$ cat src/rtl/seg7_pkg.sv
// Seven-segment code table shared by the display encoder and the scan decoder.
// Segment bit order is {g,f,e,d,c,b,a}, active-high.
package seg7_pkg;

  typedef logic [6:0] seg_code_t;
  typedef logic [3:0] digit_t;

  localparam seg_code_t SEG_0     = 7'h3F;
  localparam seg_code_t SEG_1     = 7'h06;
  localparam seg_code_t SEG_2     = 7'h5B;
  localparam seg_code_t SEG_3     = 7'h4F;
  localparam seg_code_t SEG_4     = 7'h66;
  localparam seg_code_t SEG_5     = 7'h6D;
  localparam seg_code_t SEG_6     = 7'h7D;
  localparam seg_code_t SEG_7     = 7'h07;
  localparam seg_code_t SEG_8     = 7'h7F;
  localparam seg_code_t SEG_9     = 7'h6F;
  localparam seg_code_t SEG_BLANK = 7'h00;

  localparam digit_t DIG_BLANK = 4'hF;
  localparam digit_t DIG_ERR   = 4'hE;

  // Numbers outside 0..9 encode to a dark digit.
  function automatic seg_code_t seg7_encode(input digit_t num);
    seg_code_t code;
    case (num)
      4'd0:    code = SEG_0;
      4'd1:    code = SEG_1;
      4'd2:    code = SEG_2;
      4'd3:    code = SEG_3;
      4'd4:    code = SEG_4;
      4'd5:    code = SEG_5;
      4'd6:    code = SEG_6;
      4'd7:    code = SEG_7;
      4'd8:    code = SEG_8;
      4'd9:    code = SEG_9;
      default: code = SEG_BLANK;
    endcase
    return code;
  endfunction

  // Exact-match inverse of seg7_encode; blank is legal, anything unlisted is an error.
  function automatic digit_t seg7_decode(input seg_code_t code);
    digit_t num;
    num = DIG_ERR;
    if (code == SEG_BLANK) num = DIG_BLANK;
    for (int i = 0; i < 10; i++) begin
      if (code == seg7_encode(4'(i))) num = 4'(i);
    end
    return num;
  endfunction

endpackage

$ cat src/rtl/seg_sync_filter.sv
// Synchronises an asynchronous bus and emits a single capture pulse once the
// synchronised value has been stable for STABLE_CYCLES consecutive samples.
module seg_sync_filter #(
  parameter int unsigned WIDTH         = 11,
  parameter int unsigned STABLE_CYCLES = 4,
  parameter int unsigned SYNC_STAGES   = 2
) (
  input  logic             clk,
  input  logic             rst_n,
  input  logic [WIDTH-1:0] din,
  output logic [WIDTH-1:0] dout,
  output logic             cap
);

  localparam int unsigned CntW = $clog2(STABLE_CYCLES + 1);
  localparam logic [CntW-1:0] CntMax = CntW'(STABLE_CYCLES);
  localparam logic [CntW-1:0] CntCap = CntW'(STABLE_CYCLES - 1);

  localparam logic [0:0] ST_SETTLE = 1'b0;
  localparam logic [0:0] ST_HELD   = 1'b1;

  logic [SYNC_STAGES-1:0][WIDTH-1:0] sync_q;
  logic [WIDTH-1:0]                  prev_q;
  logic [CntW-1:0]                   cnt_q, cnt_d;
  logic                              same;
  logic [0:0]                        state;

  assign dout  = sync_q[SYNC_STAGES-1];
  assign same  = (dout == prev_q);
  assign state = (cnt_q == CntMax) ? ST_HELD : ST_SETTLE;

  always_comb begin
    cnt_d = cnt_q;
    if (!same) begin
      cnt_d = '0;
    end else if (state == ST_SETTLE) begin
      cnt_d = cnt_q + CntW'(1);
    end
  end

  // Fires on the last settling sample only, so one pulse per stable period.
  assign cap = same && (state == ST_SETTLE) && (cnt_q == CntCap);

  always_ff @(posedge clk or negedge rst_n) begin
    if (!rst_n) begin
      sync_q <= '0;
      prev_q <= '0;
      cnt_q  <= '0;
    end else begin
      sync_q <= {sync_q[SYNC_STAGES-2:0], din};
      prev_q <= dout;
      cnt_q  <= cnt_d;
    end
  end

endmodule

$ cat src/rtl/segment_scan_decoder.sv
// Receive side of the seven-segment path: filters the multiplexed bus, decodes each
// strobed digit and publishes complete frames as packed BCD.
module segment_scan_decoder
  import seg7_pkg::*;
#(
  parameter int unsigned N_DIGITS      = 4,
  parameter int unsigned STABLE_CYCLES = 4,
  parameter int unsigned SYNC_STAGES   = 2
) (
  input  logic                  clk,
  input  logic                  rst_n,
  input  logic [6:0]            seg_in,
  input  logic [N_DIGITS-1:0]   dig_in,
  output logic [4*N_DIGITS-1:0] bcd_out,
  output logic                  frame_valid,
  output logic                  code_err,
  output logic                  sel_err
);

  localparam int unsigned W = N_DIGITS + 7;

  logic [W-1:0]          s;
  logic                  cap;
  seg_code_t             cap_seg;
  logic [N_DIGITS-1:0]   cap_dig;
  digit_t                dec;
  logic                  one_hot;
  logic                  wr;

  logic [N_DIGITS-1:0][3:0] slot_q, slot_d;
  logic [N_DIGITS-1:0]      mask_q, mask_d;
  logic [4*N_DIGITS-1:0]    bcd_q, bcd_d;
  logic                     fv_q, fv_d;
  logic                     ce_q, ce_d;
  logic                     se_q, se_d;

  seg_sync_filter #(
    .WIDTH         (W),
    .STABLE_CYCLES (STABLE_CYCLES),
    .SYNC_STAGES   (SYNC_STAGES)
  ) u_filter (
    .clk   (clk),
    .rst_n (rst_n),
    .din   ({dig_in, seg_in}),
    .dout  (s),
    .cap   (cap)
  );

  assign cap_seg = s[6:0];
  assign cap_dig = s[W-1:7];
  assign one_hot = $onehot(cap_dig);
  assign dec     = seg7_decode(cap_seg);
  assign wr      = cap && one_hot;

  // A zero strobe field is the blanking interval and is silently ignored.
  assign se_d = cap && (cap_dig != '0) && !one_hot;
  assign ce_d = wr && (dec == DIG_ERR);

  always_comb begin
    slot_d = slot_q;
    mask_d = mask_q;
    bcd_d  = bcd_q;
    fv_d   = 1'b0;
    if (wr) begin
      for (int i = 0; i < int'(N_DIGITS); i++) begin
        if (cap_dig[i]) slot_d[i] = dec;
      end
      mask_d = mask_q | cap_dig;
      // Publish including the digit being written this cycle.
      if (&mask_d) begin
        bcd_d  = slot_d;
        mask_d = '0;
        fv_d   = 1'b1;
      end
    end
  end

  always_ff @(posedge clk or negedge rst_n) begin
    if (!rst_n) begin
      slot_q <= '0;
      mask_q <= '0;
      bcd_q  <= {N_DIGITS{DIG_BLANK}};
      fv_q   <= 1'b0;
      ce_q   <= 1'b0;
      se_q   <= 1'b0;
    end else begin
      slot_q <= slot_d;
      mask_q <= mask_d;
      bcd_q  <= bcd_d;
      fv_q   <= fv_d;
      ce_q   <= ce_d;
      se_q   <= se_d;
    end
  end

  assign bcd_out     = bcd_q;
  assign frame_valid = fv_q;
  assign code_err    = ce_q;
  assign sel_err     = se_q;

endmodule
$ cat config.mk
export PLATFORM = ihp-sg13g2
export DESIGN_NAME = segment_scan_decoder
export DESIGN_NICKNAME = d
export VERILOG_FILES = /design/src/rtl/seg7_pkg.sv /design/src/rtl/seg_sync_filter.sv /design/src/rtl/segment_scan_decoder.sv
export SDC_FILE = /design/constraint.sdc
export NUM_CORES = 1
export LEC_CHECK = 0
export BUFFER_PORTS_ARGS = -buffer_cell sg13g2_buf_2
export CELL_PAD_IN_SITES_DETAIL_PLACEMENT = 1
export CELL_PAD_IN_SITES_GLOBAL_PLACEMENT = 2
export CORE_ASPECT_RATIO = 0.7
export CORE_UTILIZATION = 38
export CTS_CLUSTER_SIZE = 7
export DETAILED_ROUTE_END_ITERATION = 8
export PLACE_DENSITY = 0.84
export SYNTH_ARGS = -nofsm -noshare
export SYNTH_HDL_FRONTEND = slang
export SYNTH_SLANG_ARGS = --single-unit
$ cat constraint.sdc
create_clock -name clk -period 1.25 [get_ports clk]
set_input_delay 0.1875 -clock clk [delete_from_list [all_inputs] [get_ports clk]]
set_output_delay 0.1875 -clock clk [all_outputs]
set_load 0.01 [all_outputs]
$ cat ihp-sg13g2_excerpts/config.mk
# From ihp-sg13g2/config.mk (excerpt)
# The design's config.mk overrides what is set with ?=.
export DONT_USE_CELLS += \
sg13g2_lgcp_1 \
sg13g2_sighold \
sg13g2_slgcp_1 \
sg13g2_dfrbp_2
export IO_PLACER_V ?= Metal2
export IO_PLACER_H ?= Metal3
export MIN_ROUTING_LAYER    ?= Metal2
export MAX_ROUTING_LAYER    ?= Metal5
$ cat ihp-sg13g2_excerpts/tech.lef
# From ihp-sg13g2/lef/sg13g2_tech.lef (excerpt)
LAYER Metal2
  TYPE ROUTING ;
  DIRECTION VERTICAL ;
  PITCH 0.48 ;
  WIDTH 0.20 ;
END Metal2
LAYER Metal3
  TYPE ROUTING ;
  DIRECTION HORIZONTAL ;
  PITCH 0.42 ;
  WIDTH 0.20 ;
END Metal3
LAYER Metal4
  TYPE ROUTING ;
  DIRECTION VERTICAL ;
  PITCH 0.48 ;
  WIDTH 0.20 ;
END Metal4
LAYER Metal5
  TYPE ROUTING ;
  DIRECTION HORIZONTAL ;
  PITCH 0.42 ;
  WIDTH 0.20 ;
END Metal5
# From ihp-sg13g2/lef/sg13g2_stdcell.lef (excerpt)
SITE CoreSite
  CLASS CORE ;
  SIZE 0.48 BY 3.78 ;
END CoreSite
$ cat ihp-sg13g2_excerpts/setRC.tcl
# From ihp-sg13g2/setRC.tcl (excerpt)
# kohm/um and pF/um, for estimates until the routed wires are extracted.
set_layer_rc -layer Metal2 -resistance 2.53519E-03 -capacitance 1.69121E-04
set_layer_rc -layer Metal3 -resistance 1.54329E-03 -capacitance 1.82832E-04
set_layer_rc -layer Metal4 -resistance 6.31424E-04 -capacitance 1.66454E-04
set_layer_rc -layer Metal5 -resistance 6.84051E-04 -capacitance 8.57431E-05
set_wire_rc -signal -resistance 2.07259E-03 -capacitance 1.73072E-04
set_wire_rc -clock -resistance 2.48603E-03 -capacitance 1.44812E-04
$ cat ihp-sg13g2_excerpts/cells.lib
/* An excerpt, not the whole library; the values are those that the flow read. Cells: for some kinds
   of gate, the type with the most total area after synthesis of run 1. It also covers part of the
   worst setup path after layout of run 1. Delay tables are given for some arcs of that path, cut to
   the rows and columns near its slews and loads. Of an arc's conditions, only those that set its
   delay on the path are kept. The other tables are samples, cut to their first index points. Other
   cells, attributes and tables are omitted. */
/* ihp-sg13g2/lib/sg13g2_stdcell_typ_1p20V_25C.lib */
library (sg13g2_stdcell_typ_1p20V_25C) {
  delay_model : table_lookup;
  capacitive_load_unit (1,pf);
  leakage_power_unit : "1pW";
  time_unit : "1ns";
  voltage_unit : "1V";
  input_threshold_pct_fall : 50;
  input_threshold_pct_rise : 50;
  nom_temperature : 25;
  nom_voltage : 1.2;
  output_threshold_pct_fall : 50;
  output_threshold_pct_rise : 50;
  slew_lower_threshold_pct_fall : 20;
  slew_lower_threshold_pct_rise : 20;
  slew_upper_threshold_pct_fall : 80;
  slew_upper_threshold_pct_rise : 80;
  operating_conditions (sg13g2_stdcell_typ_1p20V_25C) {
    process : 1;
    temperature : 25;
    voltage : 1.2;
  }
  power_lut_template (POWER_7x7ds1) {
    variable_1 : input_transition_time;
    variable_2 : total_output_net_capacitance;
  }
  lu_table_template (TIMING_DELAY_7x7ds1) {
    variable_1 : input_net_transition;
    variable_2 : total_output_net_capacitance;
  }
  power_lut_template (passive_POWER_7x1ds1) {
    variable_1 : input_transition_time;
  }
  cell (sg13g2_a21oi_1) {
    area : 9.072;
    cell_leakage_power : 114.477;
    pin (Y) {
      direction : "output";
      function : "!((A1*A2)+B1)";
      max_capacitance : 0.3;
    }
    pin (A1) {
      direction : "input";
      capacitance : 0.00301392;
    }
    pin (A2) {
      direction : "input";
      capacitance : 0.00304949;
    }
    pin (B1) {
      direction : "input";
      capacitance : 0.00287829;
    }
  }
  cell (sg13g2_buf_16) {
    area : 45.36;
    pin (X) {
      direction : "output";
      function : "A";
      max_capacitance : 4.8;
      timing () {
        related_pin : "A";
        timing_sense : positive_unate;
        timing_type : combinational;
        cell_rise (TIMING_DELAY_7x7ds1) {
          index_1 ("0.0186, 0.0966");
          index_2 ("0.001, 0.3744, 0.624");
          values ( \
            "0.0559696, 0.129942, 0.174003", \
            "0.09361, 0.168776, 0.212744" \
          );
        }
      }
    }
    pin (A) {
      direction : "input";
      capacitance : 0.0170499;
    }
  }
  cell (sg13g2_dfrbpq_1) {
    area : 48.9888;
    cell_leakage_power : 510.516;
    pin (Q) {
      direction : "output";
      function : "IQ";
      max_capacitance : 0.3;
    }
    pin (CLK) {
      direction : "input";
      capacitance : 0.00276968;
      internal_power () {
        rise_power (passive_POWER_7x1ds1) {
          index_1 ("0.0186, 0.0966, 0.174");
          values ( \
            "0.0110468, 0.0106605, 0.0106869" \
          );
        }
      }
    }
    pin (D) {
      direction : "input";
      capacitance : 0.00141962;
    }
    pin (RESET_B) {
      direction : "input";
      capacitance : 0.00508666;
    }
    ff (IQ,IQN) {
      clear : "RESET_B'";
      clocked_on : "CLK";
      next_state : "D";
    }
  }
  cell (sg13g2_dfrbpq_2) {
    area : 50.8032;
    pin (Q) {
      direction : "output";
      function : "IQ";
      max_capacitance : 0.6;
      timing () {
        related_pin : "CLK";
        timing_sense : non_unate;
        timing_type : rising_edge;
        cell_fall (TIMING_DELAY_7x7ds1) {
          index_1 ("0.0186, 0.0966, 0.174");
          index_2 ("0.001, 0.0468, 0.078");
          values ( \
            "0.166796, 0.229169, 0.264228", \
            "0.204373, 0.266674, 0.301771", \
            "0.229688, 0.291984, 0.327085" \
          );
        }
      }
    }
    pin (CLK) {
      direction : "input";
      capacitance : 0.00277906;
    }
    pin (D) {
      direction : "input";
      capacitance : 0.00142328;
    }
    pin (RESET_B) {
      direction : "input";
      capacitance : 0.00513072;
    }
    ff (IQ,IQN) {
      clear : "RESET_B'";
      clocked_on : "CLK";
      next_state : "D";
    }
  }
  cell (sg13g2_mux2_1) {
    area : 18.144;
    cell_leakage_power : 246.339;
    pin (X) {
      direction : "output";
      function : "(!S*A0)+(S*A1)";
      max_capacitance : 0.3;
      internal_power () {
        related_pin : "S";
        rise_power (POWER_7x7ds1) {
          index_1 ("0.0186, 0.0966");
          index_2 ("0.001, 0.0234, 0.039");
          values ( \
            "0.00907677, 0.00945737, 0.00948487", \
            "0.00898543, 0.00934673, 0.00940513" \
          );
        }
      }
    }
    pin (A0) {
      direction : "input";
      capacitance : 0.00278055;
    }
    pin (A1) {
      direction : "input";
      capacitance : 0.00288461;
    }
    pin (S) {
      direction : "input";
      capacitance : 0.00505031;
    }
  }
  cell (sg13g2_nor2_1) {
    area : 7.2576;
    cell_leakage_power : 82.9235;
    pin (Y) {
      direction : "output";
      function : "!(A+B)";
      max_capacitance : 0.3;
    }
    pin (A) {
      direction : "input";
      capacitance : 0.00304068;
    }
    pin (B) {
      direction : "input";
      capacitance : 0.00291906;
    }
  }
  cell (sg13g2_nor4_2) {
    area : 21.7728;
    pin (Y) {
      direction : "output";
      function : "!(A+B+C+D)";
      max_capacitance : 0.6;
      timing () {
        related_pin : "D";
        timing_sense : negative_unate;
        timing_type : combinational;
        cell_rise (TIMING_DELAY_7x7ds1) {
          index_1 ("0.0186, 0.0966");
          index_2 ("0.001, 0.0468");
          values ( \
            "0.0622659, 0.339914", \
            "0.0865372, 0.365531" \
          );
        }
      }
    }
    pin (A) {
      direction : "input";
      capacitance : 0.00575888;
    }
    pin (B) {
      direction : "input";
      capacitance : 0.00571716;
    }
    pin (C) {
      direction : "input";
      capacitance : 0.00567206;
    }
    pin (D) {
      direction : "input";
      capacitance : 0.00553397;
    }
  }
  cell (sg13g2_xor2_1) {
    area : 14.5152;
    cell_leakage_power : 184.817;
    pin (X) {
      direction : "output";
      function : "(A^B)";
      max_capacitance : 0.3;
      timing () {
        related_pin : "A";
        timing_sense : positive_unate;
        timing_type : combinational;
        when : "!B";
        cell_fall (TIMING_DELAY_7x7ds1) {
          index_1 ("0.0186, 0.0966, 0.174");
          index_2 ("0.001, 0.0234, 0.039");
          values ( \
            "0.0876569, 0.14919, 0.184604", \
            "0.116582, 0.179129, 0.214719", \
            "0.136023, 0.200303, 0.236138" \
          );
        }
      }
    }
    pin (A) {
      direction : "input";
      capacitance : 0.00574527;
    }
    pin (B) {
      direction : "input";
      capacitance : 0.00513561;
    }
  }
}
# After elaboration in Yosys (flattened, before gate mapping)
# Index checks and enable logic that the tools add are counted.
# op_classes
n_bitwise	2
n_eq_ne	16
muxes	21
n_reduce_logical	11
addsub	4
# op_table
operator	n
2-to-1 mux 4 bit	15
equality test 7 bit (second input constant)	7
equality test 7 x 3 -> 1 bit (second input constant)	2
equality test 11 bit	1
equality test 7 x 6 -> 1 bit (second input constant)	1
logical NOT 7 bit	1
logical AND 1 bit	6
2-to-1 mux 3 bit	2
AND reduction 5 bit	1
adder 1 x 1 -> 2 bit	2
equality test 4 bit (second input constant)	1
2-to-1 mux 1 bit	4
bitwise OR 4 bit	1
AND reduction 4 bit	1
nonzero test 4 bit	1
adder 2 x 2 -> 3 bit	1
adder 3 x 1 -> 3 bit (second input constant)	1
equality test 3 x 1 -> 1 bit (second input constant)	1
equality test 3 x 2 -> 1 bit (second input constant)	1
equality test 3 bit (second input constant)	1
!= test 2 bit (second input constant)	1
logical NOT 1 bit	1
NOT 1 bit	1
# word_totals
out_inout_bits	19
reg_bits	75
input_bits	13

# Depth between registers and ports, before layout
# Gate-level depths: netlist of run 1.
# depth
depth_word	14
depth_mapped	10

# Cells and area by module
# From an unflattened synthesis of run 1, not the netlist that was laid out.
# unflattened
cells_unflattened	303
area_unflattened_um2	6056.5
# modules_own_cells
mod	n_inst	area_per_inst_um2	cells_per_inst
segment_scan_decoder	1	3910.0	231
seg_sync_filter	1	2146.4	72

# Worst setup path after synthesis of run 1
# OpenSTA, ideal clock, no wires.
# synth_timing
path_type	flip-flop to flip-flop
startpoint	reg u_filter.sync_q, in the netlist u_filter.dout[0]
endpoint	reg slot_q[13] (netlist name)
setup_ns	0.122
stages_incl_launch_ff	7
arrival_ns	1.135
slack_ns	-0.007
period_less_slack_ns	1.257
required_time_ns	1.128
path_cell_list	dfrbpq_1 -> xor2_1 -> nor4_1 -> nand3_1 -> buf_4 -> nor3_1 -> mux2_1
# synth_via
elab_chain_cells	12
elab_cells_between_ends	25
# synth_rtl
item	line_no	text
start: declaration	seg_sync_filter.sv:22	logic [SYNC_STAGES-1:0][WIDTH-1:0] sync_q;
start signal: assignment	seg_sync_filter.sv:50	sync_q <= {sync_q[SYNC_STAGES-2:0], din};
equality test 7 x 6 -> 1 bit	seg7_pkg.sv:48	if (code == seg7_encode(4'(i))) num = 4'(i);
2-to-1 mux 4 bit (10 in a row)	seg7_pkg.sv:48	
2-to-1 mux 4 bit	segment_scan_decoder.sv:66	if (cap_dig[i]) slot_d[i] = dec;
end signal: assignment	segment_scan_decoder.sv:87	slot_q <= slot_d;
end: declaration	segment_scan_decoder.sv:30	logic [N_DIGITS-1:0][3:0] slot_q, slot_d;
# Parallel ways exist; a longest one is shown, timed or not.
# A chain may end at the register's enable or synchronous reset.

# Worst setup path after layout of run 1
# layout_timing
startpoint	reg u_filter.sync_q, in the netlist u_filter.dout[0]
endpoint	reg bcd_q[3] (netlist: bcd_out[3])
# layout_via
elab_chain_cells	12
elab_cells_between_ends	26
# layout_rtl
item	line_no	text
equality test 7 x 6 -> 1 bit	seg7_pkg.sv:48	
2-to-1 mux 4 bit (10 in a row)	seg7_pkg.sv:48	
2-to-1 mux 4 bit	segment_scan_decoder.sv:66	
end signal: assignment	segment_scan_decoder.sv:82	bcd_q <= {N_DIGITS{DIG_BLANK}};
end: declaration	segment_scan_decoder.sv:32	logic [4*N_DIGITS-1:0] bcd_q, bcd_d;
# Parallel ways exist; a longest one is shown, timed or not.

# Use of the excerpt's cells after synthesis of run 1
# synth_cells_by_type
cell	n	total_area_um2
dfrbpq_1	75	3674.2
mux2_1	31	562.5
a21oi_1	25	226.8
xor2_1	12	174.2
nor2_1	22	159.7
nor4_2	2	43.5
other types (24)	109	1017.8
all cells	276	5858.6

# Worst setup path after layout of run 1, arc by arc
# With extracted wires. A load is pins plus wire; the timer also models wire resistance, so a delay can differ from the table's value at that load.
# layout_launch
path_type	flip-flop to flip-flop
launch_clock_arrival_ns	0.2907
# layout_path_arcs
cell	arc	edge_in_out	wire_delay_in_ns	input_transition_ns	load_pF	cell_delay_ns
dfrbpq_2	CLK->Q	rise->fall	0.0000	0.0268	0.0124	0.1862
xor2_1	A->X	fall->fall	0.0002	0.0323	0.0064	0.1077
nor4_2	A->Y	fall->rise	0.0001	0.0583	0.0086	0.1697
nand3_1	A->Y	rise->fall	0.0002	0.1345	0.0063	0.1145
buf_4	A->X	fall->fall	0.0001	0.0906	0.0180	0.1088
buf_1	A->X	fall->fall	0.0002	0.0302	0.0071	0.0727
nor4_2	D->Y	fall->rise	0.0001	0.0314	0.0106	0.1246
buf_8	A->X	rise->rise	0.0001	0.1482	0.0763	0.1401
buf_16	A->X	rise->rise	0.0012	0.0536	0.0513	0.0826
mux2_1	S->X	rise->fall	0.0009	0.0276	0.0033	0.1493
# layout_path_end
arrival_ns	1.5499
required_time_ns	1.4255
slack_ns	-0.1244

==> results of run 1 <==
-- cell usage after synthesis, drive strengths merged --
cell type	number	share of area, %
and3	2	0.43
inv	27	2.5
dfrbpq	75	63
nand2	12	1.6
nor3	8	1.4
or2	3	0.46
a21oi	25	3.9
or3	2	0.46
nor2b	10	1.5
nand3	4	0.62
a22oi	2	0.37
a21o	1	0.22
a221oi	1	0.25
nor2	22	2.7
and2	5	0.77
xnor2	2	0.50
nand2b	5	0.77
o21ai	4	0.62
mux2	32	9.9
buf	14	3.4
xor2	12	3.0
nor4	8	1.9
-- cell usage in the layout, fill, tap and decap left out, types with 2 or more instances in the layout --
cell type and n:
o21ai_1 4, nor2_1 17, nor2_2 5, a22oi_1 2, nand2_1 9, or2_1 3, nand3_1 4, nor4_1 2
nand2_2 3, dfrbpq_2 3, mux2_1 31, nor3_1 5, buf_16 19, a21oi_1 22, buf_1 43, buf_2 48
nand2b_1 5, a21oi_2 3, and2_2 2, dlygate4sd3_1 11, nor2b_1 9, nor3_2 3, xor2_1 12, and2_1 3
inv_1 31, buf_8 6, xnor2_1 2, nor4_2 6, buf_4 4, dfrbpq_1 72
-- critical path, cell delays in order, from the launching register on --
cell and delay [ns]:
dfrbpq_2 0.19, xor2_1 0.11, nor4_2 0.17, nand3_1 0.11, buf_4 0.11, buf_1 0.07, nor4_2 0.12, buf_8 0.14
buf_16 0.08, mux2_1 0.15
-- per-stage QoR --
stage	setup TNS (ns)	worst slack [ns]	power (mW)	hold WS [ns]	instances
after floorplan	-0.01360	-0.002170	3.403	0.1836	276
after global placement	-2.780	-0.1268	3.493	0.1838	354
after detailed placement	-4.123	-0.1839	3.500	0.1848	354
after CTS	-1.138	-0.06371	6.254	0.1917	393
after global routing	-7.855	-0.2528	6.392	0.1937	398
final	-3.049	-0.1244	6.226	0.1913	398
-- final timing paths --
check                                        end  depth (start not counted)
min in group asynchronous       u_filter.dout[5]                          2
worst max-delay path                  bcd_out[3]                          9
worst min-delay path            u_filter.dout[8]                          0
max in group asynchronous             bcd_out[4]                          3
worst min register to register  u_filter.dout[8]                          0
worst max register to register        bcd_out[3]                          9
-- repair_timing --
action	in CTS	in global routing
hold buffers	11	0
gates resized for setup	32	12
cloned	0	0
hold endpoints to repair	11	0
pin swaps	7	5
setup endpoints to repair	38	39
setup buffers	8	5
-- final cells by class --
| cell class | instances | area (µm²) | share of cell area [%] |
|---|---|---|---|
| clock buffers | 17 | 749.3 | 9.625 |
| repair buffers | 114 | 1239 | 15.92 |
| flip-flops and latches | 75 | 3680 | 47.26 |
| multi-input cells | 160 | 1941 | 24.94 |
| clock inverters | 5 | 27.22 | 0.3496 |
| inverters | 27 | 148.8 | 1.911 |
-- layer usage --
metal / vias to the layer above / wire length [µm] / track usage (%)
Metal1: 1214 / - / -
Metal2: 1040 / 5753 / 14.30
Metal3: 12 / 4607 / 9.779
Metal4: 0 / 43 / 0
Metal5: - / 0 / 0
-- sequential cells by signal (all words and copies together) (netlist names) --
| register | cells |
|---|---|
| sel_err | 1 |
| code_err | 1 |
| u_filter.prev_q | 11 |
| u_filter.dout | 11 |
| slot_q | 16 |
| u_filter.sync_q | 11 |
| frame_valid | 1 |
| bcd_out | 16 |
| mask_q | 4 |
| u_filter.cnt_q | 3 |
-- kinds of logic (layout without fill, tap and decap cells) --
| group | count (synthesis) | in the layout | synth area share, % |
|---|---|---|---|
| flip-flops | 75 | 75 | 62.71 |
| AO/OA/AOI/OAI | 33 | 33 | 5.326 |
| XOR/XNOR | 14 | 14 | 3.469 |
| buffers and inverters | 41 | 163 | 5.915 |
| multiplexers | 32 | 32 | 9.941 |
| AND/OR/NAND/NOR | 81 | 81 | 12.64 |
-- power by group through the flow --
stage / Combinational (mW) / Clock, mW / Sequential [mW]
after detailed placement: 0.197 / 0 / 3.30
after CTS: 0.225 / 2.75 / 3.28
after global routing: 0.252 / 2.86 / 3.28
final: 0.227 / 2.72 / 3.28
after global placement: 0.191 / 0 / 3.30
after floorplan: 0.0966 / 0 / 3.31
==> impl_metrics.json, run 1 <==
{
  "status": "complete, but fails checks",
  "failed_checks": "fanout limit, setup timing",
  "dieHeight_um": 138.9,
  "fin_skew_ns": 0.004954,
  "drtPass1Iterations": 4,
  "drive_gt1_share_pct": 26.88,
  "drt.antenna.violating_nets": 0,
  "critical_path.reg2reg.startpoint": "u_filter.dout[0]",
  "cts_buffer_depth": 2,
  "grt_pass1_wl_um": 16780,
  "cap_violations": 0,
  "antenna_found_initial": 0,
  "clock-sinks": 75,
  "h-tree-depth": 4,
  "taps": 0,
  "postSynthCellCount": 276,
  "row_count": 27,
  "num-fill-cells": 928,
  "cts_tree": "built",
  "endpoint_kind": "register",
  "finalWirelength_um": 10400,
  "coreArea_um2": 15090,
  "tightest_slew_ns": 0.2173,
  "fp.dieArea_um2": 25470,
  "p_sw_mw": 0.9291,
  "drv_fanout": 1,
  "dpl-instance-area_um2": 6492,
  "worst_slack_ns": -0.1244,
  "syn_to_final_growth_pct": 32.89,
  "r2r_slack_ns": -0.12,
  "grt_max_degree": 17,
  "drt_iter0_drc": 104,
  "port-buffer-count": 31,
  "min_from": "u_filter.sync_q[8]",
  "numCtsBuffers": 17,
  "ys_seq_area_share_pct": 62.71,
  "ys_ff_latch": 75,
  "ios": 32,
  "final_max_slew_viol_count": 0,
  "fp.dieW_um": 183.4,
  "syn-cell-area_um2": 5859,
  "final-hold-violation-count": 0,
  "peakVddDrop_mv": 10.43,
  "postLayoutCoreUtil_pct": 51.60,
  "drt-wirelength-per-cell_um": 26.14,
  "synth_cell_types": 30,
  "nets": 408,
  "min_period_ns": 1.374,
  "final_area_um2": 7786,
  "crit_start": "u_filter.dout[0]",
  "fmax_mhz": 727.6,
  "track_usage_pct": 5.903,
  "worstPathMaxFanout": 8,
  "required_ns": 1.43,
  "min_path_type": "register to register",
  "cp.arrival_ns": 1.55,
  "vias_per_cell": 5.693,
  "period_share_pct": 110.0,
  "rsz0062_at_grt": "true",
  "netSwitchingFraction_pct": 14.92,
  "ys_warn_count": 1,
  "clk_pin_slew_ns": 0.03,
  "cts-root-buf": "buf_8",
  "p_leak_nw": 480.6,
  "clk_latency_ns": 0.29,
  "internal_power_mw": 5.297,
  "n_antenna_cell": 0,
  "startpoint_type": "register",
  "grt_pass1_vias": 2532,
  "share_comb_of_total_power_pct": 3.6,
  "grt-ovfl-total": 0,
  "dp_hpwl_um": 7291,
  "drcViolationCount": 0,
  "worstSetupPathType": "register to register",
  "gp_congestion": 0.4694,
  "syn_avg_cell_area_um2": 21.23,
  "p_clk_share_pct": 43.7,
  "vias": 2266,
  "seq_power_share_pct": 52.7,
  "relSlewSlack_pct": 91.33,
  "start_util_pct": 38.83,
  "power.density_nw_per_um2": 799.7,
  "synth_nets": 289,
  "setup_violations": 38
}
Note: power is estimated with default switching activity, not from simulation.
==> run 2, diff against run 1 <==
--- a/config.mk
+++ b/config.mk
@@ -5,14 +5,14 @@
 export SDC_FILE = /design/constraint.sdc
 export NUM_CORES = 1
 export LEC_CHECK = 0
-export BUFFER_PORTS_ARGS = -buffer_cell sg13g2_buf_2
 export CELL_PAD_IN_SITES_DETAIL_PLACEMENT = 1
 export CELL_PAD_IN_SITES_GLOBAL_PLACEMENT = 2
 export CORE_ASPECT_RATIO = 0.7
-export CORE_UTILIZATION = 38
+export CORE_UTILIZATION = 35
 export CTS_CLUSTER_SIZE = 7
 export DETAILED_ROUTE_END_ITERATION = 8
-export PLACE_DENSITY = 0.84
+export DONT_BUFFER_PORTS = 1
+export PLACE_DENSITY = 0.75
 export SYNTH_ARGS = -nofsm -noshare
 export SYNTH_HDL_FRONTEND = slang
 export SYNTH_SLANG_ARGS = --single-unit
==> impl_metrics.json, run 2 (synthesis gave the netlist of run 1 again) <==
{
  "status": "complete, but fails checks",
  "failed_checks": "fanout limit, setup timing",
  "clock-sinks": 75,
  "mostFrequentLayoutCell": "dfrbpq_1",
  "required_ns": 1.43,
  "cts-root-buf": "buf_8",
  "worstPathMaxFanout": 8,
  "start_util_pct": 35.93,
  "grt_busiest_layer": "Metal2",
  "metal2_usage_pct": 12.80,
  "drv_fanout": 1,
  "netSwitchingFraction_pct": 14.28,
  "drt_iter0_drc": 94,
  "power.density_nw_per_um2": 816.5,
  "h-tree-depth": 4,
  "clk_pin_slew_ns": 0.03,
  "metal3_usage_pct": 8.825,
  "ios": 32,
  "port-buffer-count": 0,
  "drt.antenna.violating_nets": 0,
  "share_comb_of_total_power_pct": 3.1,
  "antenna_found_initial": 0,
  "taps": 0,
  "relSlewSlack_pct": 90.25,
  "vias": 2089,
  "track_usage_pct": 5.281,
  "grt_pass1_vias": 2315,
  "layout_common_cells": "69 x dfrbpq_1, 31 x inv_1, 31 x mux2_1",
  "fp.dieW_um": 189.6,
  "grt_max_degree": 76,
  "clk_latency_ns": 0.30,
  "startpoint_type": "register",
  "cts_tree": "built",
  "fin_skew_ns": 0.01180,
  "grt-ovfl-total": 0,
  "worst_slack_ns": -0.05749,
  "endpoint_kind": "register",
  "syn_to_final_growth_pct": 29.20,
  "reg2regPathDepth": 8,
  "min_period_ns": 1.307,
  "p_sw_mw": 0.8827,
  "dieHeight_um": 143.2,
  "grt_pass1_wl_um": 15390,
  "setup_violations": 23,
  "drt-wirelength-per-cell_um": 28.19,
  "p_clk_share_pct": 43.8,
  "power_mw": 6.181,
  "period_share_pct": 104.6,
  "cap_violations": 0,
  "tightest_slew_ns": 0.2444,
  "internal_power_mw": 5.298,
  "drtPass1Iterations": 4,
  "vias_per_cell": 5.901,
  "worstSetupPathType": "register to register",
  "dp_hpwl_um": 6496,
  "finalWirelength_um": 9980,
  "use_metal4_pct": 0,
  "drcViolationCount": 0,
  "p_leak_nw": 582.7,
  "fmax_mhz": 764.8,
  "rsz0062_at_grt": "true",
  "nets": 364,
  "coreArea_um2": 16310,
  "gp_congestion": 0.4673,
  "fp.dieArea_um2": 27170,
  "drive_gt1_share_pct": 26.55,
  "final_max_slew_viol_count": 0,
  "row_count": 28,
  "cts_buffer_depth": 2,
  "whs_ns": 0.004390,
  "cp.arrival_ns": 1.49,
  "final-hold-violation-count": 0,
  "n_antenna_cell": 0,
  "numCtsBuffers": 17,
  "peakVddDrop_mv": 16.60,
  "min_path_type": "input port to asynchronous set/reset pin",
  "seq_power_share_pct": 53.1
}
run 2: changes by cell type in the layout (fill, tap and decap cells not counted), moves of 2 or more:
cell	previous run	this run
nor2_2	5	9
buf_4	4	6
nor3_2	3	5
dfrbpq_2	3	6
a21oi_2	3	12
nor4_2	6	4
nor3_1	5	3
buf_2	48	12
buf_1	43	29
dfrbpq_1	72	69
buf_8	6	9
nor4_1	2	4
nor2_1	17	13
a21oi_1	22	13
run 2: final cells by class:
cell class / instances / area, µm²
clock inverter: 5 / 27.22
multi-input combinational: 160 / 2003
inverter: 27 / 148.8
timing repair buffer: 70 / 956.2
fill: 1006 / 8738
clock buffer: 17 / 749.3
sequential: 75 / 3685
run 2: through the flow:
stage               util [%]  setup TNS, ns  worst slack (ns)  area (µm²)  cells
floorplan                  -       -0.01360         -0.002170        5866    276
global placement       37.55         -5.412           -0.2646        6124    309
detailed placement     37.55         -4.585           -0.2027        6124    309
CTS                    44.35        -0.8595          -0.07024        7232    348
global route           46.42         -4.275           -0.1606        7570    354
finish                 46.42        -0.7523          -0.05749        7570    354
run 2: worst paths after layout:
| kind | from | end | slack, ns |
|---|---|---|---|
| setup reg to reg | u_filter.dout[10] | bcd_out[5] | -0.06 |
| hold / removal | rst_n | sel_err | 0.004 |
| setup / recovery | u_filter.dout[10] | bcd_out[5] | -0.06 |
| min in group clk | u_filter.sync_q[3] | u_filter.dout[3] | 0.19 |
| max in group asynchronous | rst_n | u_filter.dout[6] | 1.21 |
| hold reg to reg | u_filter.sync_q[3] | u_filter.dout[3] | 0.19 |
run 2: power by group through the flow:
stage / sequential (mW) / clock (mW) / combinational [mW]
final: 3.28 / 2.71 / 0.190
after global routing: 3.28 / 2.85 / 0.210
after CTS: 3.28 / 2.76 / 0.176
after detailed placement: 3.30 / 0 / 0.143
after global placement: 3.30 / 0 / 0.141
after floorplan: 3.31 / 0 / 0.0966
run 2: timing repair:
| action | in CTS | in global routing |
|---|---|---|
| gates resized for setup | 22 | 46 |
| pin swaps | 12 | 13 |
| setup endpoints to repair | 37 | 37 |
| setup buffers | 7 | 6 |
| hold buffers | 11 | 0 |
| endpoints found under the hold margin | 11 | 0 |
run 2: metal layers:
metal   wire [µm]  part of all wire, %  vias up
Metal1          -                    -     1125
Metal4         59                 0.59        0
Metal2       5407                   54      955
Metal5          0                    0        -
Metal3       4512                   45        9
run 2: worst max-delay path, cell delays in order, from the launching register on:
cell and delay, ns:
dfrbpq_1 0.20, buf_2 0.13, nor2_1 0.05, nor4_1 0.16, inv_1 0.09, nor4_2 0.18, buf_8 0.15, buf_16 0.09
mux2_1 0.15
==> run 3, diff against run 2 <==
--- a/config.mk
+++ b/config.mk
@@ -5,14 +5,12 @@
 export SDC_FILE = /design/constraint.sdc
 export NUM_CORES = 1
 export LEC_CHECK = 0
-export CELL_PAD_IN_SITES_DETAIL_PLACEMENT = 1
-export CELL_PAD_IN_SITES_GLOBAL_PLACEMENT = 2
 export CORE_ASPECT_RATIO = 0.7
 export CORE_UTILIZATION = 35
 export CTS_CLUSTER_SIZE = 7
 export DETAILED_ROUTE_END_ITERATION = 8
 export DONT_BUFFER_PORTS = 1
-export PLACE_DENSITY = 0.75
+export PLACE_DENSITY = 0.59
 export SYNTH_ARGS = -nofsm -noshare
 export SYNTH_HDL_FRONTEND = slang
 export SYNTH_SLANG_ARGS = --single-unit
==> impl_metrics.json, run 3 (synthesis gave the netlist of run 1 again) <==
{
  "mostFrequentLayoutCell": "dfrbpq_1",
  "fp.dieArea_um2": 27170,
  "p_clk_share_pct": 43.8,
  "drcViolationCount": 0,
  "dieHeight_um": 143.2,
  "clk_latency_ns": 0.30,
  "track_usage_pct": 4.820,
  "setup_violations": 19,
  "status": "complete, but fails checks",
  "min_period_ns": 1.302,
  "ios": 32,
  "crit_slowest_cell": "dfrbpq_2",
  "worst_slack_ns": -0.05180,
  "vias": 2046,
  "min_path_type": "input port to asynchronous set/reset pin",
  "cap_violations": 0,
  "start_util_pct": 35.93,
  "final-hold-violation-count": 1,
  "vias_per_cell": 5.780,
  "share_comb_of_total_power_pct": 3.0,
  "startpoint_type": "register",
  "clk_pin_slew_ns": 0.03,
  "period_share_pct": 104.1,
  "required_ns": 1.43,
  "critPathMaxStageDelay_ns": 0.19,
  "port-buffer-count": 0,
  "fp.dieW_um": 189.6,
  "dpl-instance-area_um2": 6125,
  "relSlewSlack_pct": 91.19,
  "place_inst": 312,
  "layout_common_cells": "70 x dfrbpq_1, 32 x inv_1, 31 x mux2_1",
  "grt-ovfl-total": 0,
  "peakVddDrop_mv": 7.785,
  "syn_to_final_growth_pct": 27.04,
  "cp.arrival_ns": 1.48,
  "drt_iter0_drc": 111,
  "worstPathMaxFanout": 5,
  "whs_ns": -0.00005715,
  "drtPass1Iterations": 4,
  "p_sw_mw": 0.8764,
  "path_cells": "xor2_1, nor4_2, nand3_1, buf_4, nor3_2, buf_1, nand2_2, mux2_1",
  "fmax_mhz": 768.2,
  "cts_buffer_depth": 2,
  "fin_skew_ns": 0.009554,
  "numCtsBuffers": 17,
  "setup_tns_ns": -0.5818,
  "power.density_nw_per_um2": 829.5,
  "drt-wirelength-per-cell_um": 25.62,
  "tightest_slew_ns": 0.2209,
  "grt_pass1_vias": 2215,
  "netSwitchingFraction_pct": 14.20,
  "internal_power_mw": 5.296,
  "grt_max_degree": 76,
  "grt_pass1_wl_um": 14160,
  "row_count": 28,
  "coreArea_um2": 16310,
  "nets": 364,
  "dp_hpwl_um": 5860,
  "gp_congestion": 0.4662,
  "worstSetupPathType": "register to register",
  "drv_fanout": 1,
  "final_area_um2": 7443,
  "finalWirelength_um": 9070,
  "p_leak_nw": 610.5,
  "seq_power_share_pct": 53.2,
  "cts-root-buf": "buf_8",
  "drive_gt1_share_pct": 25.14,
  "failed_checks": "hold timing, fanout limit, setup timing",
  "drt.antenna.violating_nets": 0,
  "rsz0062_at_grt": "true",
  "antenna_found_initial": 0,
  "final_max_slew_viol_count": 0,
  "cts_tree": "built",
  "n_antenna_cell": 0,
  "taps": 0,
  "clock-sinks": 75,
  "endpoint_kind": "register",
  "h-tree-depth": 4,
  "fin_cells": 354
}
run 3: cell types whose count changed in the layout (fill, tap and decap cells not counted), moves of 2 or more:
cell	change
buf_16	-4
a21oi_1	+5
a21oi_2	-5
buf_8	+2
run 3: final timing paths:
path / from / endpoint / slack [ns] / cells after the start
max: u_filter.dout[8] / slot_q[12] / -0.05 / 8
min in group clk: u_filter.sync_q[10] / u_filter.dout[10] / 0.19 / 0
min: rst_n / u_filter.prev_q[7] / -0.00006 / 0
min reg2reg: u_filter.sync_q[10] / u_filter.dout[10] / 0.19 / 0
max in group asynchronous: rst_n / u_filter.prev_q[3] / 1.21 / 0
max reg2reg: u_filter.dout[8] / slot_q[12] / -0.05 / 8
run 3: critical path: cells and delay by family (launching register included):
kind | cells | cell delay (ns)
DFF | 1 | 0.19
buffers and inverters | 2 | 0.24
muxes | 1 | 0.15
xor gates and xnor gates | 1 | 0.11
and+or+nand+nor | 4 | 0.50
run 3: power groups by stage:
stage / Clock (mW) / Combinational (mW) / Sequential (mW)
finish: 2.70 / 0.187 / 3.28
floorplan: 0 / 0.0966 / 3.31
detailed placement: 0 / 0.143 / 3.30
global placement: 0 / 0.143 / 3.30
global route: 2.86 / 0.205 / 3.28
CTS: 2.75 / 0.177 / 3.28
run 3: final cells by class:
type                       instances  area [µm²]
clock buffer                      17       749.3
inverter                          27       147.0
timing repair buffer              70       845.5
sequential                        75        3683
fill                             935        8865
multi-input combinational        160        1990
clock inverter                     5       27.22
run 3: stage by stage:
stage | power [mW] | util [%] | hold slack, ns | setup WS, ns
global placement | 3.445 | 37.56 | 0.1837 | -0.1458
global route | 6.348 | 45.64 | 0.01892 | -0.1613
detailed placement | 3.445 | 37.56 | 0.1856 | -0.1458
finish | 6.173 | 45.64 | -0.00005715 | -0.05180
floorplan | 3.403 | - | 0.1836 | -0.002170
CTS | 6.211 | 44.37 | 0.03265 | -0.04344
run 3: repair_timing:
action,4_1_cts,5_1_grt
pin swaps,11,11
setup buffers,9,1
endpoints found under the setup margin,36,38
hold buffers,11,0
endpoints found under the hold margin,11,0
resized for setup,23,38
run 3: layer usage:
layer   track usage [%]  wire, µm  share of wire (%)
Metal3            8.433      4324                 48
Metal2            11.17      4710                 52
Metal4                0        34               0.37
Metal5                0         0                  0
